[src/rtl/digital_in_pkg.sv]
// Shared definitions for the digital input peripheral: word register indices
// on the peripheral bus.
package digital_in_pkg;

  localparam logic [1:0] REG_STATE    = 2'd0;
  localparam logic [1:0] REG_FLAGS    = 2'd1;
  localparam logic [1:0] REG_IRQ_EN   = 2'd2;
  localparam logic [1:0] REG_EDGE_SEL = 2'd3;

endpackage

[src/rtl/din_debounce.sv]
// One input bit: 2-FF synchronizer followed by a stability counter that only
// lets the filtered state follow the pin after DEB_CYCLES steady cycles.
module din_debounce #(
  parameter int DEB_CYCLES = 16
) (
  input  logic clk,
  input  logic rst_n,
  input  logic pin,
  output logic state,
  output logic change
);

  localparam int CW = $clog2(DEB_CYCLES + 1);
  localparam logic [CW-1:0] LAST = CW'(DEB_CYCLES - 1);

  logic          s1;
  logic          s2;
  logic [CW-1:0] cnt;

  // change is high in the cycle whose closing posedge flips state
  assign change = (s2 != state) && (cnt == LAST);

  always_ff @(posedge clk or negedge rst_n) begin
    if (!rst_n) begin
      s1    <= 1'b0;
      s2    <= 1'b0;
      state <= 1'b0;
      cnt   <= '0;
    end else begin
      s1 <= pin;
      s2 <= s1;
      if (s2 == state) begin
        cnt <= '0;
      end else if (cnt == LAST) begin
        state <= s2;
        cnt   <= '0;
      end else begin
        cnt <= cnt + 1'b1;
      end
    end
  end

endmodule

[src/rtl/digital_in.sv]
// Memory-mapped digital input port: filtered pin state, sticky W1C edge flags,
// interrupt mask and edge polarity registers, and one level interrupt.
module digital_in
  import digital_in_pkg::*;
#(
  parameter int N_INPUTS   = 16,
  parameter int DEB_CYCLES = 16
) (
  input  logic                clk,
  input  logic                rst_n,
  input  logic [N_INPUTS-1:0] pins,
  input  logic [1:0]          A,
  input  logic [31:0]         WD,
  input  logic                WE,
  output logic [31:0]         RD,
  output logic                irq
);

  logic [N_INPUTS-1:0] state;
  logic [N_INPUTS-1:0] change;
  logic [N_INPUTS-1:0] evt;
  logic [N_INPUTS-1:0] flags;
  logic [N_INPUTS-1:0] irq_en;
  logic [N_INPUTS-1:0] edge_sel;
  logic [N_INPUTS-1:0] wd_bits;
  logic [N_INPUTS-1:0] flag_clr;
  logic [N_INPUTS-1:0] rd_bits;
  logic                unused_wd;

  for (genvar g = 0; g < N_INPUTS; g++) begin : g_pin
    din_debounce #(
      .DEB_CYCLES(DEB_CYCLES)
    ) u_deb (
      .clk   (clk),
      .rst_n (rst_n),
      .pin   (pins[g]),
      .state (state[g]),
      .change(change[g])
    );
  end

  assign wd_bits   = WD[N_INPUTS-1:0];
  assign unused_wd = ^WD;

  // Rising: state about to go 0->1 with sel=0; falling: 1->0 with sel=1
  assign evt      = change & ~(edge_sel ^ state);
  assign flag_clr = (WE && (A == REG_FLAGS)) ? wd_bits : '0;

  always_ff @(posedge clk or negedge rst_n) begin
    if (!rst_n) begin
      flags    <= '0;
      irq_en   <= '0;
      edge_sel <= '0;
    end else begin
      // New events are OR-ed after the clear so a colliding event survives
      flags <= (flags & ~flag_clr) | evt;
      if (WE && (A == REG_IRQ_EN))   irq_en   <= wd_bits;
      if (WE && (A == REG_EDGE_SEL)) edge_sel <= wd_bits;
    end
  end

  always_comb begin
    rd_bits = '0;
    case (A)
      REG_STATE:    rd_bits = state;
      REG_FLAGS:    rd_bits = flags;
      REG_IRQ_EN:   rd_bits = irq_en;
      REG_EDGE_SEL: rd_bits = edge_sel;
      default:      rd_bits = '0;
    endcase
  end

  assign RD  = 32'(rd_bits);
  assign irq = |(flags & irq_en);

endmodule

[config.mk]
export PLATFORM = ihp-sg13g2
export DESIGN_NAME = digital_in
export DESIGN_NICKNAME = d
export VERILOG_FILES = /design/src/rtl/digital_in_pkg.sv /design/src/rtl/din_debounce.sv /design/src/rtl/digital_in.sv
export SDC_FILE = /design/constraint.sdc
export NUM_CORES = 1
export LEC_CHECK = 0
export ABC_AREA = 0
export BUFFER_PORTS_ARGS = -buffer_cell sg13g2_buf_4
export CAP_MARGIN = 5
export CORE_MARGIN = 22
export CORE_UTILIZATION = 55
export DETAILED_ROUTE_END_ITERATION = 6
export PLACE_DENSITY = 0.78
export SETUP_SLACK_MARGIN = 0.3
export SLEW_MARGIN = 25
export SYNTH_ARGS = -nofsm -noshare
export SYNTH_HDL_FRONTEND = slang
export SYNTH_SLANG_ARGS = --single-unit
[constraint.sdc]
create_clock -name clk -period 0.8 [get_ports clk]
set_input_delay 0.08 -clock clk [delete_from_list [all_inputs] [get_ports clk]]
set_output_delay 0.08 -clock clk [all_outputs]
set_load 0.03 [all_outputs]
==> key figures, run 1 <==
Global route
  – Antenna violations before repair: 0
  – All-layer global routing usage: 0.0919
  – First-pass GRT wire length: 42.8 mm
  – Number of global-route vias before repair: 6056
  – Largest net degree at the start of global routing: 17
  – Total grt overflow: 0

Setup path
  – Crit path DAT: 1100 ps
  – Worst Path Required: 720 ps
  – Critical path's largest stage delay: 190 ps
  – Worst path cell trace: a22oi_1, nand4_1, or2_2, buf_8
  – CP max-delay cell: dfrbpq_2
  – Crit end category: output pin
  – CP max FO: 2
  – Startpoint Class: flip-flop
  – CP Class: reg2out

Timing
  – Fin crit period: 1180 ps
  – Period utilization: 1.48
  – F_max: 847 MHz
  – Fin Clk Skew: 4.50 ps
  – Relative slew margins: 0.895
  – Hold_ws: 30.7 ps
  – Slew of the pin with the lowest slew margin: 262 ps
  – Pins over their fanout limit: 1
  – Fin. Hold Viols: 0
  – Final setup viols: 21
  – Final worst setup slack: -381 ps
  – RSZ-0062 raised after global routing: yes
  – Final Max Slew Viols: 0

Power and ir drop
  – Final Power: 24.6 mW
  – Power Density: 1240 nW/um2
  – Leakage power: 524 nW
  – Worst vdd ir: 0.0188 V

Drt
  – First-pass iteration count of the detailed router: 5
  – Vias/cell: 6.13
  – Via count of the routed design: 6065
  – Starting DRC count in detailed routing: 336
  – # DRC: 0
  – Avg WL per Cell: 30.0 um
  – Antenna Nets Post-Route: 0
  – WL final: 29.6 mm

Placement
  – Buffers added on ports: 53
  – DP Wirelength: 16.3 mm
  – Placed Cells: 733
  – RePlAce Congestion: 0.519
  – Worst slack at placement: -23.5 ps

Synthesis
  – Yosys cell types: 22
  – Predominant post-synthesis flop cell: dfrbpq_1
  – Avg Cell Area, Syn: 22.0 um2
  – Most common cell in the synthesized netlist: dfrbpq_1
  – Netlist Area Pre-Place: 13700 um2
  – Synth top cells by count: dfrbpq_1 (176), nor2_1 (80), o21ai_1 (48)
  – Dominant cells by area after synthesis: dfrbpq_1 (63%), mux4_1 (4.5%), mux2_1 (4.3%)
  – Post-synthesis sequential area ratio: 0.632
  – Area share of the largest cell type after synthesis: 0.632
  – Post-Syn Instances: 621
  – Cell taking the most area after synthesis: dfrbpq_1
  – Seq cells post-synth: 176
  – Synth warnings: 1

Die
  – TAP cells: 0
  – Core Rows: 41
  – Die area: 40600 um2
  – Die height: 202 um
  – Initial core utilization: 0.560
  – Chip width: 202 um
  – Io pins: 86
  – Core box area: 24400 um2

Clock network
  – Clock Latency Late Sink: 370 ps
  – H-tree levels: 5
  – Clk slew on worst S/H paths: 30 ps
  – Root Buffer: buf_8
  – CTS Buffer Depth: 3
  – CTS Sinks: 176
  – CTS buffer count: 49
  – CTS tree: built

Job
  – Max Cap Viol: 0

Worst hold path
  – Hold Path Class: in2async

Cells and area
  – Area growth syn-to-layout: 45.7%
  – Fin nets: 1028
  – Fin cells: 989
  – # diodes: 0
  – Fill cells: 711
  – Utilization after layout: 0.815
  – Layout cell share with drive strength beyond 1: 0.437

Outcome
  – Status: complete, but fails checks
  – Failing checks: fanout limit, setup timing
==> cell families after synthesis <==
group                     share of synthesized area
xor gates and xnor gates                     0.0680
AOI/OAI and AO/OA                            0.0510
other                                      0.000532
DFF                                           0.632
buffers and inverters                        0.0312
muxes                                        0.0872
and+or+nand+nor                               0.131
==> per-stage QoR <==
| stage | setup TNS [ps] | cell area (um2) |
|---|---|---|
| CTS | -4100 | 19200 |
| global placement | 0 | 15300 |
| global route | -5170 | 19900 |
| floorplan | 0 | 14200 |
| finish | -3980 | 19900 |
| detailed placement | -73.8 | 15300 |
==> sequential cells by signal (all words and copies together) (netlist names) <==
register,flops
edge_sel,16
irq_en,16
flags,16
g_pin.u_deb.s2,16
g_pin.u_deb.state,16
g_pin.u_deb.cnt,80
g_pin.u_deb.s1,16
==> worst paths after layout <==
| kind | start | cells after the start | endpoint | slack, ps |
|---|---|---|---|---|
| setup reg to reg | g_pin[8].u_deb.cnt[3]$_DFF_PN0_ | 3 | flags[8]$_DFF_PN0_ | -40 |
| setup / recovery | irq_en[0]$_DFFE_PN0P_ | 4 | irq | -380 |
| hold / removal | rst_n | 2 | edge_sel[11]$_DFFE_PN0P_ | 30 |
| min in group clk | WE | 4 | edge_sel[1]$_DFFE_PN0P_ | 50 |
| max in group asynchronous | rst_n | 3 | g_pin[13].u_deb.s2$_DFF_PN0_ | 450 |
| hold reg to reg | g_pin[0].u_deb.s1$_DFF_PN0_ | 0 | g_pin[0].u_deb.s2$_DFF_PN0_ | 190 |
==> metal layers <==
metal	global-route usage	up-vias	part of all wire	routed length, um
Metal2	0.268	2905	0.60	17900
Metal4	0.000334	0	0.042	1230
Metal1	-	2973	-	-
Metal3	0.117	187	0.35	10500
Metal5	0	-	0	0
==> critical path, delay by kind of cell (launching register included) <==
| kind | cells | cell delay [ps] |
|---|---|---|
| buf+inv | 1 | 90 |
| compound gates | 1 | 140 |
| flops | 1 | 190 |
| simple gates | 2 | 320 |
==> cells in the final DEF (no fill, tap or decap) <==
master / netlist / routed
dfrbpq_2: 0 / 117
buf_8: 6 / 111
buf_1: 16 / 100
dfrbpq_1: 176 / 59
buf_2: 2 / 58
o21ai_1: 48 / 48
buf_4: 4 / 46
nor2_2: 1 / 42
nor2_1: 80 / 39
inv_1: 17 / 33
xnor2_1: 32 / 32
xor2_1: 32 / 32
nand2_2: 0 / 32
mux2_1: 32 / 32
dlygate4sd3_1: 0 / 32
nor2b_1: 32 / 26
a22oi_1: 24 / 24
nand4_1: 18 / 18
buf_16: 0 / 18
nand3_1: 17 / 17
or2_1: 17 / 16
mux4_1: 16 / 16
tielo: 1 / 16
and2_1: 15 / 14
nor2b_2: 0 / 6
nand2_1: 34 / 2
nand3b_1: 1 / 1
or2_2: 0 / 1
and2_2: 0 / 1
==> power breakdown <==
part	switching [mW]	internal, mW
logic	1.14	1.50
registers	0.318	12.7
clock network	2.95	5.99
==> timing repair <==
action,CTS,global route
hold endpoints to repair,64,0
setup endpoints to repair,131,143
setup buffers,115,44
pin swaps,107,72
gates resized for setup,153,71
hold buffers,32,0
==> layout make-up <==
type | instances | area (um2) | area share
tie | 16 | 116 | 0.00584
inverter | 17 | 92.5 | 0.00465
clock inverter | 16 | 87.1 | 0.00438
timing repair buffer | 316 | 4370 | 0.220
sequential | 176 | 8830 | 0.444
multi-input combinational | 399 | 4890 | 0.246
clock buffer | 49 | 1500 | 0.0756
(Power assumes the default switching activity.)
==> run 2, diff against run 1 <==
Settings changed: CELL_PAD_IN_SITES_DETAIL_PLACEMENT from default to 1, CELL_PAD_IN_SITES_GLOBAL_PLACEMENT from default to 1, CORE_ASPECT_RATIO from default to 0.8, CORE_UTILIZATION 55 to 48, PLACE_DENSITY 0.78 to default, PLACE_DENSITY_LB_ADDON from default to 0.1.
==> run 2 against run 1 <==
Effect of this change:
- the run still ends with fanout limit, setup timing unresolved
- sequential share of layout area is 0.72 points lower
- first-iteration DRC count is 21% lower
- non-clock buffer count is 21 higher
- cell count is 2.1% higher
- setup slack worse by 53 ps
- global-route usage is 0.64 points lower
- utilization is 8.6 points lower
- critical endpoint unchanged
- largest cell class unchanged
==> key figures, run 2 (synthesis gave the netlist of run 1 again) <==
Timing
  – Period utilization: 1.54 (+0.0663)
  – Slew of the pin with the lowest slew margin: 259 ps (-2.90 ps)
  – Fin Clk Skew: 9.63 ps (+5.13 ps)
  – Fin crit period: 1230 ps (+53.1 ps)
  – Fin. Hold Viols: 0 (unchanged)
  – RSZ-0062 raised after global routing: yes
  – Relative slew margins: 0.897 (+0.00116)
  – Final setup viols: 19 (-9.5%)
  – Final worst setup slack: -434 ps (-53.1 ps)
  – Pins over their fanout limit: 1 (unchanged)
  – F_max: 810 MHz (-4.3%)
  – Final Max Slew Viols: 0 (unchanged)

Global route
  – Antenna violations before repair: 0 (unchanged)
  – Number of global-route vias before repair: 6166 (+1.8%)
  – Total grt overflow: 0 (unchanged)
  – Largest net degree at the start of global routing: 17 (unchanged)
  – First-pass GRT wire length: 45.0 mm (+5.2%)
  – All-layer global routing usage: 0.0855 (-0.00643)

Cells and area
  – Layout cell share with drive strength beyond 1: 0.436 (-0.00116)
  – Largest reg by FF count: g_pin.u_deb.cnt
  – Final Instance Area: 20200 um2 (+1.7%)
  – Most frequent cells in the layout: dfrbpq_2 (120), buf_1 (114), buf_8 (112), buf_2 (57), dfrbpq_1 (56)
  – Fin cells: 1010 (+2.1%)
  – Fill cells: 1437 (+100%)
  – # diodes: 0 (unchanged)
  – Most common cell after layout, fill and taps aside: dfrbpq_2
  – Largest register FFs: 80 (unchanged)
  – Fin nets: 1049 (+2.0%)
  – Area growth syn-to-layout: 48.2%

Die
  – Chip width: 233 um (+15%)
  – Die height: 195 um (-3.3%)
  – Core Rows: 39 (-4.9%)
  – TAP cells: 0 (unchanged)
  – Die area: 45300 um2 (+12%)
  – Initial core utilization: 0.492 (-0.0673)
  – Io pins: 86 (unchanged)
  – Core box area: 27700 um2 (+14%)

Drt
  – Starting DRC count in detailed routing: 266 (-21%)
  – # DRC: 0 (unchanged)
  – Via count of the routed design: 5895 (-2.8%)
  – Vias/cell: 5.84 (-4.8%)
  – First-pass iteration count of the detailed router: 4 (-1)
  – WL final: 30.8 mm (+3.8%)
  – Antenna Nets Post-Route: 0 (unchanged)
  – Avg WL per Cell: 30.5 um (+1.6%)

Setup path
  – Crit path DAT: 1150 ps (+50 ps)
  – Worst path cell trace: a22oi_1, nand4_1, or2_2, buf_8
  – Worst Path Required: 720 ps (about the same)
  – Startpoint Class: flip-flop
  – Crit end category: output pin
  – Critical path's largest stage delay: 190 ps (about the same)
  – CP Class: reg2out
  – CP max-delay cell: or2_2
  – CP max FO: 2 (unchanged)

Outcome
  – Failing checks: fanout limit, setup timing
  – Status: complete, but fails checks

Job
  – Max Cap Viol: 0 (unchanged)

Placement
  – DP Wirelength: 17.6 mm (+8.2%)
  – RePlAce Congestion: 0.492 (-5.1%)
  – Worst slack at placement: -47.2 ps (-23.7 ps)
  – Buffers added on ports: 53 (unchanged)
  – Placed Cells: 744 (+1.5%)
  – DP Area: 15400 um2 (+0.56%)

Clock network
  – Clock Latency Late Sink: 370 ps (about the same)
  – CTS Sinks: 176 (unchanged)
  – Root Buffer: buf_8
  – CTS buffer count: 49 (unchanged)
  – Clk slew on worst S/H paths: 30 ps (about the same)
  – CTS tree: built
  – H-tree levels: 5 (unchanged)
  – CTS Buffer Depth: 3 (unchanged)

Power and ir drop
  – Worst vdd ir: 0.0186 V (-1.4%)
  – Final Power: 24.7 mW (+0.42%)
  – Power Density: 1220 nW/um2 (-1.3%)
  – Leakage power: 582 nW (+11%)

Worst hold path
  – Hold Path Class: in2async
==> run 2: layout make-up <==
cell class | instances | area [um2] | area share
tie cells | 16 | 116 | 0.00574
clock inverters | 16 | 87.1 | 0.00430
inverters | 17 | 92.5 | 0.00457
flip-flops and latches | 176 | 8840 | 0.437
multi-input cells | 399 | 4880 | 0.241
clock buffers | 49 | 1500 | 0.0743
repair buffers | 337 | 4710 | 0.233
==> run 2: where the power goes <==
part	total [mW]	internal, mW	switching (mW)
Combinational	2.76	1.60	1.16
Sequential	13.0	12.7	0.309
Clock	8.92	5.99	2.93
Total	24.7	20.3	4.40
==> run 2: repair_timing <==
action,4_1_cts,5_1_grt
setup buffers,111,58
hold endpoints to repair,63,0
endpoints found under the setup margin,130,142
pin swaps,101,97
resized for setup,147,92
hold buffers,32,0
==> run 2: metrics by stage <==
| step | TNS [ps] | hold slack (ps) | utilization |
|---|---|---|---|
| after detailed placement | -682 | 172 | 0.555 |
| after CTS | -4360 | 28.7 | 0.694 |
| after global routing | -5690 | 33.0 | 0.730 |
| after global placement | -17.4 | 172 | 0.554 |
| final | -4170 | 50.2 | 0.730 |
| after floorplan | 0 | 112 | - |
==> run 2: layer usage <==
| layer | vias up | GRT usage | wire length, um |
|---|---|---|---|
| Metal1 | 3028 | - | - |
| Metal2 | 2788 | 0.240 | 19100 |
| Metal3 | 77 | 0.116 | 11200 |
| Metal4 | 2 | 0 | 450 |
| Metal5 | - | 0 | 6 |
==> run 2: path summary, 6_finish.rpt <==
kind	start	end	slack, ps	cells past startpoint
worst min register to register	g_pin[4].u_deb.s1$_DFF_PN0_	g_pin[4].u_deb.s2$_DFF_PN0_	190	0
worst max register to register	g_pin[2].u_deb.cnt[1]$_DFF_PN0_	g_pin[2].u_deb.state$_DFFE_PN0P_	-10	3
min in group clk	WE	edge_sel[15]$_DFFE_PN0P_	60	4
worst max-delay path	flags[14]$_DFF_PN0_	irq	-430	4
worst min-delay path	rst_n	g_pin[13].u_deb.s1$_DFF_PN0_	50	2
max in group asynchronous	rst_n	flags[9]$_DFF_PN0_	350	4
==> run 2: critical path: cells and delay by family, from the launching register on <==
kind | cells | cell delay, ps
AOI/OAI and AO/OA | 1 | 170
buffers and inverters | 1 | 90
DFF | 1 | 180
and+or+nand+nor | 2 | 340
==> run 3, diff against run 2 <==
--- a/config.mk
+++ b/config.mk
@@ -21,2 +21,3 @@
 export SYNTH_HDL_FRONTEND = slang
+export SYNTH_HIERARCHICAL = 1
 export SYNTH_SLANG_ARGS = --single-unit
--- a/constraint.sdc
+++ b/constraint.sdc
@@ -3,2 +3,2 @@
 set_output_delay 0.08 -clock clk [all_outputs]
-set_load 0.03 [all_outputs]
+set_load 0.02 [all_outputs]
==> run 3 against run 2 <==
Effect of this change:
- cell count fell by 0.69%
- sequential power is essentially flat
- worst hold slack got worse by 7.7 ps
- the run still ends with fanout limit, setup timing unresolved
- largest power group unchanged
- clock skew increased by 3.1 ps
- die area about the same
- via count is 0.36% lower
- first-iteration DRC count increased by 2.6%
- global-route usage decreased by 0.30 points
- sequential cell count stayed put
- largest cell class unchanged
- utilization shrank 0.97 points
- sequential share of layout area grew 0.36 points
==> key figures, run 3 <==
Outcome
  – Status: complete, but fails checks
  – Failing checks: fanout limit, setup timing

Placement
  – Placed Cells: 808 (+8.6%)
  – RePlAce Congestion: 0.508 (+3.2%)
  – DP Area: 15800 um2 (+2.5%)
  – Buffers added on ports: 53 (unchanged)
  – DP Wirelength: 18.4 mm (+4.4%)

Cells and area
  – Register area: 8790 um2 (-0.51%)
  – Fin cells: 1003 (-0.69%)
  – Largest register FFs: 80 (unchanged)
  – Final Instance Area: 20000 um2 (-1.3%)
  – Multi-input logic area: 4960 um2 (+1.6%)
  – Most common cell after layout, fill and taps aside: dfrbpq_2
  – # diodes: 0 (unchanged)
  – Most frequent cells in the layout: dfrbpq_2 (95), buf_8 (93), buf_1 (90), buf_2 (84), dfrbpq_1 (81)
  – Fin nets: 1042 (-0.67%)
  – Fill cells: 1472 (+2.4%)
  – Largest reg by FF count: g_pin.u_deb/cnt
  – Area growth syn-to-layout: 46.1%
  – Layout cell share with drive strength beyond 1: 0.463 (+0.0270)

Timing
  – Slew of the pin with the lowest slew margin: 243 ps (-16.6 ps)
  – Fin Clk Skew: 12.7 ps (+3.11 ps)
  – Fin crit period: 1190 ps (-48.0 ps)
  – Relative slew margins: 0.903 (+0.00662)
  – Hold_ws: 42.5 ps (-7.72 ps)
  – Final setup viols: 27 (+8)
  – Period utilization: 1.48 (-0.0600)
  – Pins over their fanout limit: 1 (unchanged)
  – Final Max Slew Viols: 0 (unchanged)
  – Fin. Hold Viols: 0 (unchanged)
  – RSZ-0062 raised after global routing: yes
  – Final worst setup slack: -386 ps (+48.0 ps)
  – F_max: 843 MHz (+4.0%)

Global route
  – Number of global-route vias before repair: 6159 (-0.11%)
  – All-layer global routing usage: 0.0825 (-0.00302)
  – Antenna violations before repair: 0 (unchanged)
  – Grt Metal3 use: 0.114 (-0.00135)
  – First-pass GRT wire length: 43.5 mm (-3.3%)
  – Largest net degree at the start of global routing: 17 (unchanged)
  – Most Used Layer, Global Route: Metal2
  – Global-route Metal2 utilization: 0.227 (-0.0132)
  – Metal4 usage in global routing: 0.00125 (+0.00125)
  – Total grt overflow: 0 (unchanged)

Die
  – Chip width: 233 um (about the same)
  – TAP cells: 0 (unchanged)
  – Initial core utilization: 0.493 (about the same)
  – Die area: 45300 um2 (about the same)
  – Die height: 195 um (about the same)
  – Io pins: 86 (unchanged)
  – Core Rows: 39 (unchanged)
  – Core box area: 27700 um2 (unchanged)

Drt
  – Vias/cell: 5.86 (+0.34%)
  – First-pass iteration count of the detailed router: 4 (unchanged)
  – Via count of the routed design: 5874 (-0.36%)
  – # DRC: 0 (unchanged)
  – Starting DRC count in detailed routing: 273 (+2.6%)
  – WL final: 31.5 mm (+2.3%)
  – Avg WL per Cell: 31.4 um (+3.0%)
  – Antenna Nets Post-Route: 0 (unchanged)

Power and ir drop
  – Power Density: 1220 nW/um2 (-0.29%)
  – Leakage power: 581 nW (-0.16%)
  – Worst vdd ir: 0.0168 V (-9.7%)

Setup path
  – CP max-delay cell: dfrbpq_2
  – CP max FO: 3 (+1)
  – Worst path cell trace: a22oi_1, nand4_1, or2_1, buf_4
  – Critical path's largest stage delay: 190 ps (about the same)
  – Crit path DAT: 1110 ps (-40 ps)
  – Crit end category: output pin
  – Worst reg-to-reg path cell count: 4 (+1)
  – CP Class: reg2out
  – Startpoint Class: flip-flop
  – Worst Path Required: 720 ps (about the same)

Synthesis
  – Simple-Gate Fraction of Synth Area: 0.124 (-0.00607)
  – Fraction of synthesized area in multiplexers: 0.0871 (about the same)
  – Most common cell in the synthesized netlist: dfrbpq_1
  – Synth top cells by count: dfrbpq_1 (176), nor2_1 (64), o21ai_1 (48), xor2_1 (48)
  – Post-Syn Instances: 619 (-0.32%)
  – Area share of the largest cell type after synthesis: 0.631 (about the same)
  – Seq cells post-synth: 176 (unchanged)
  – Complex-gate fraction of the synthesized area: 0.0382 (-0.0127)
  – Post-synthesis xor/xnor area fraction: 0.0850 (+0.0170)
  – Yosys cell types: 25 (+14%)
  – Dominant cells by area after synthesis: dfrbpq_1 (63%), xor2_1 (5.1%), mux4_1 (4.5%)
  – Cell taking the most area after synthesis: dfrbpq_1
  – Avg Cell Area, Syn: 22.1 um2 (+0.39%)
  – Synth warnings: 19 (+18)
  – Largest family of logic cells by synthesized area: simple AND/OR/NAND/NOR gates
  – Netlist Area Pre-Place: 13700 um2 (about the same)
  – Post-synthesis sequential area ratio: 0.631 (about the same)
  – Predominant post-synthesis flop cell: dfrbpq_1

Clock network
  – Clock Latency Late Sink: 380 ps (about the same)
  – CTS buffer count: 49 (unchanged)
  – Root Buffer: buf_8
  – Clk slew on worst S/H paths: 30 ps (about the same)
  – H-tree levels: 5 (unchanged)
  – CTS Sinks: 176 (unchanged)
  – CTS tree: built
  – CTS Buffer Depth: 3 (unchanged)

Job
  – Max Cap Viol: 0 (unchanged)

Worst hold path
  – Hold Path Class: in2async
## run 3: metrics by stage
| step | TNS (ps) | power [mW] | utilization | setup slack [ps] |
|---|---|---|---|---|
| 4_1_cts | -4050 | 23.9 | 0.695 | -434 |
| 3_3_place_gp | -226 | 14.5 | 0.568 | -26.0 |
| 3_5_place_dp | -1750 | 14.6 | 0.569 | -135 |
| 2_1_floorplan | 0 | 13.7 | - | 53.4 |
| 6_report | -4050 | 24.3 | 0.720 | -386 |
| 5_1_grt | -6510 | 24.9 | 0.720 | -501 |
## run 3: repair_timing
item | CTS | global route
hold buffers | 32 | 1
hold endpoints to repair | 63 | 1
pin swaps | 88 | 70
endpoints found under the setup margin | 139 | 138
setup buffers | 60 | 37
resized for setup | 187 | 85
## run 3: final timing paths
path	startpoint	to	slack [ps]
setup / recovery	flags[14]$_DFF_PN0_	irq	-390
hold / removal	rst_n	g_pin[3].u_deb/s1$_DFF_PN0_	40
setup reg to reg	g_pin[6].u_deb/cnt[3]$_DFF_PN0_	flags[6]$_DFF_PN0_	-130
hold reg to reg	g_pin[8].u_deb/s1$_DFF_PN0_	g_pin[8].u_deb/s2$_DFF_PN0_	190
max in group asynchronous	rst_n	irq_en[3]$_DFFE_PN0P_	290
min in group clk	WE	edge_sel[4]$_DFFE_PN0P_	90
## run 3: cells by family (layout without fill, tap and decap cells)
family,count (synthesis),after routing
simple gates,199,199
other cells,1,16
flops,176,176
mux,48,48
buf+inv,59,428
compound gates,56,56
xor+xnor,80,80
## run 3: area by class of cell
type,count,share of cell area
Multi-Input combinational cell,383,0.248
Tie cell,16,0.00582
Inverter,32,0.00891
Timing Repair Buffer,331,0.217
Clock buffer,49,0.0753
Sequential cell,176,0.440
Clock inverter,16,0.00436
## run 3: power breakdown
group	switching, mW	internal (mW)	total [mW]
registers	0.301	12.7	13.0
logic	1.00	1.31	2.32
clock network	3.01	6.00	9.01
## run 3: worst max-delay path, delay by kind of cell (launching register included)
| kind | cells | cell delay, ps |
|---|---|---|
| AND/OR/NAND/NOR | 2 | 280 |
| flip-flops | 1 | 190 |
| AO/OA/AOI/OAI | 1 | 160 |
| buffers and inverters | 1 | 100 |
## run 3: routing by layer
| metal | wire (um) | vias to the layer above |
|---|---|---|
| Metal5 | 9 | - |
| Metal4 | 562 | 3 |
| Metal3 | 11500 | 100 |
| Metal2 | 19400 | 2796 |
| Metal1 | - | 2975 |
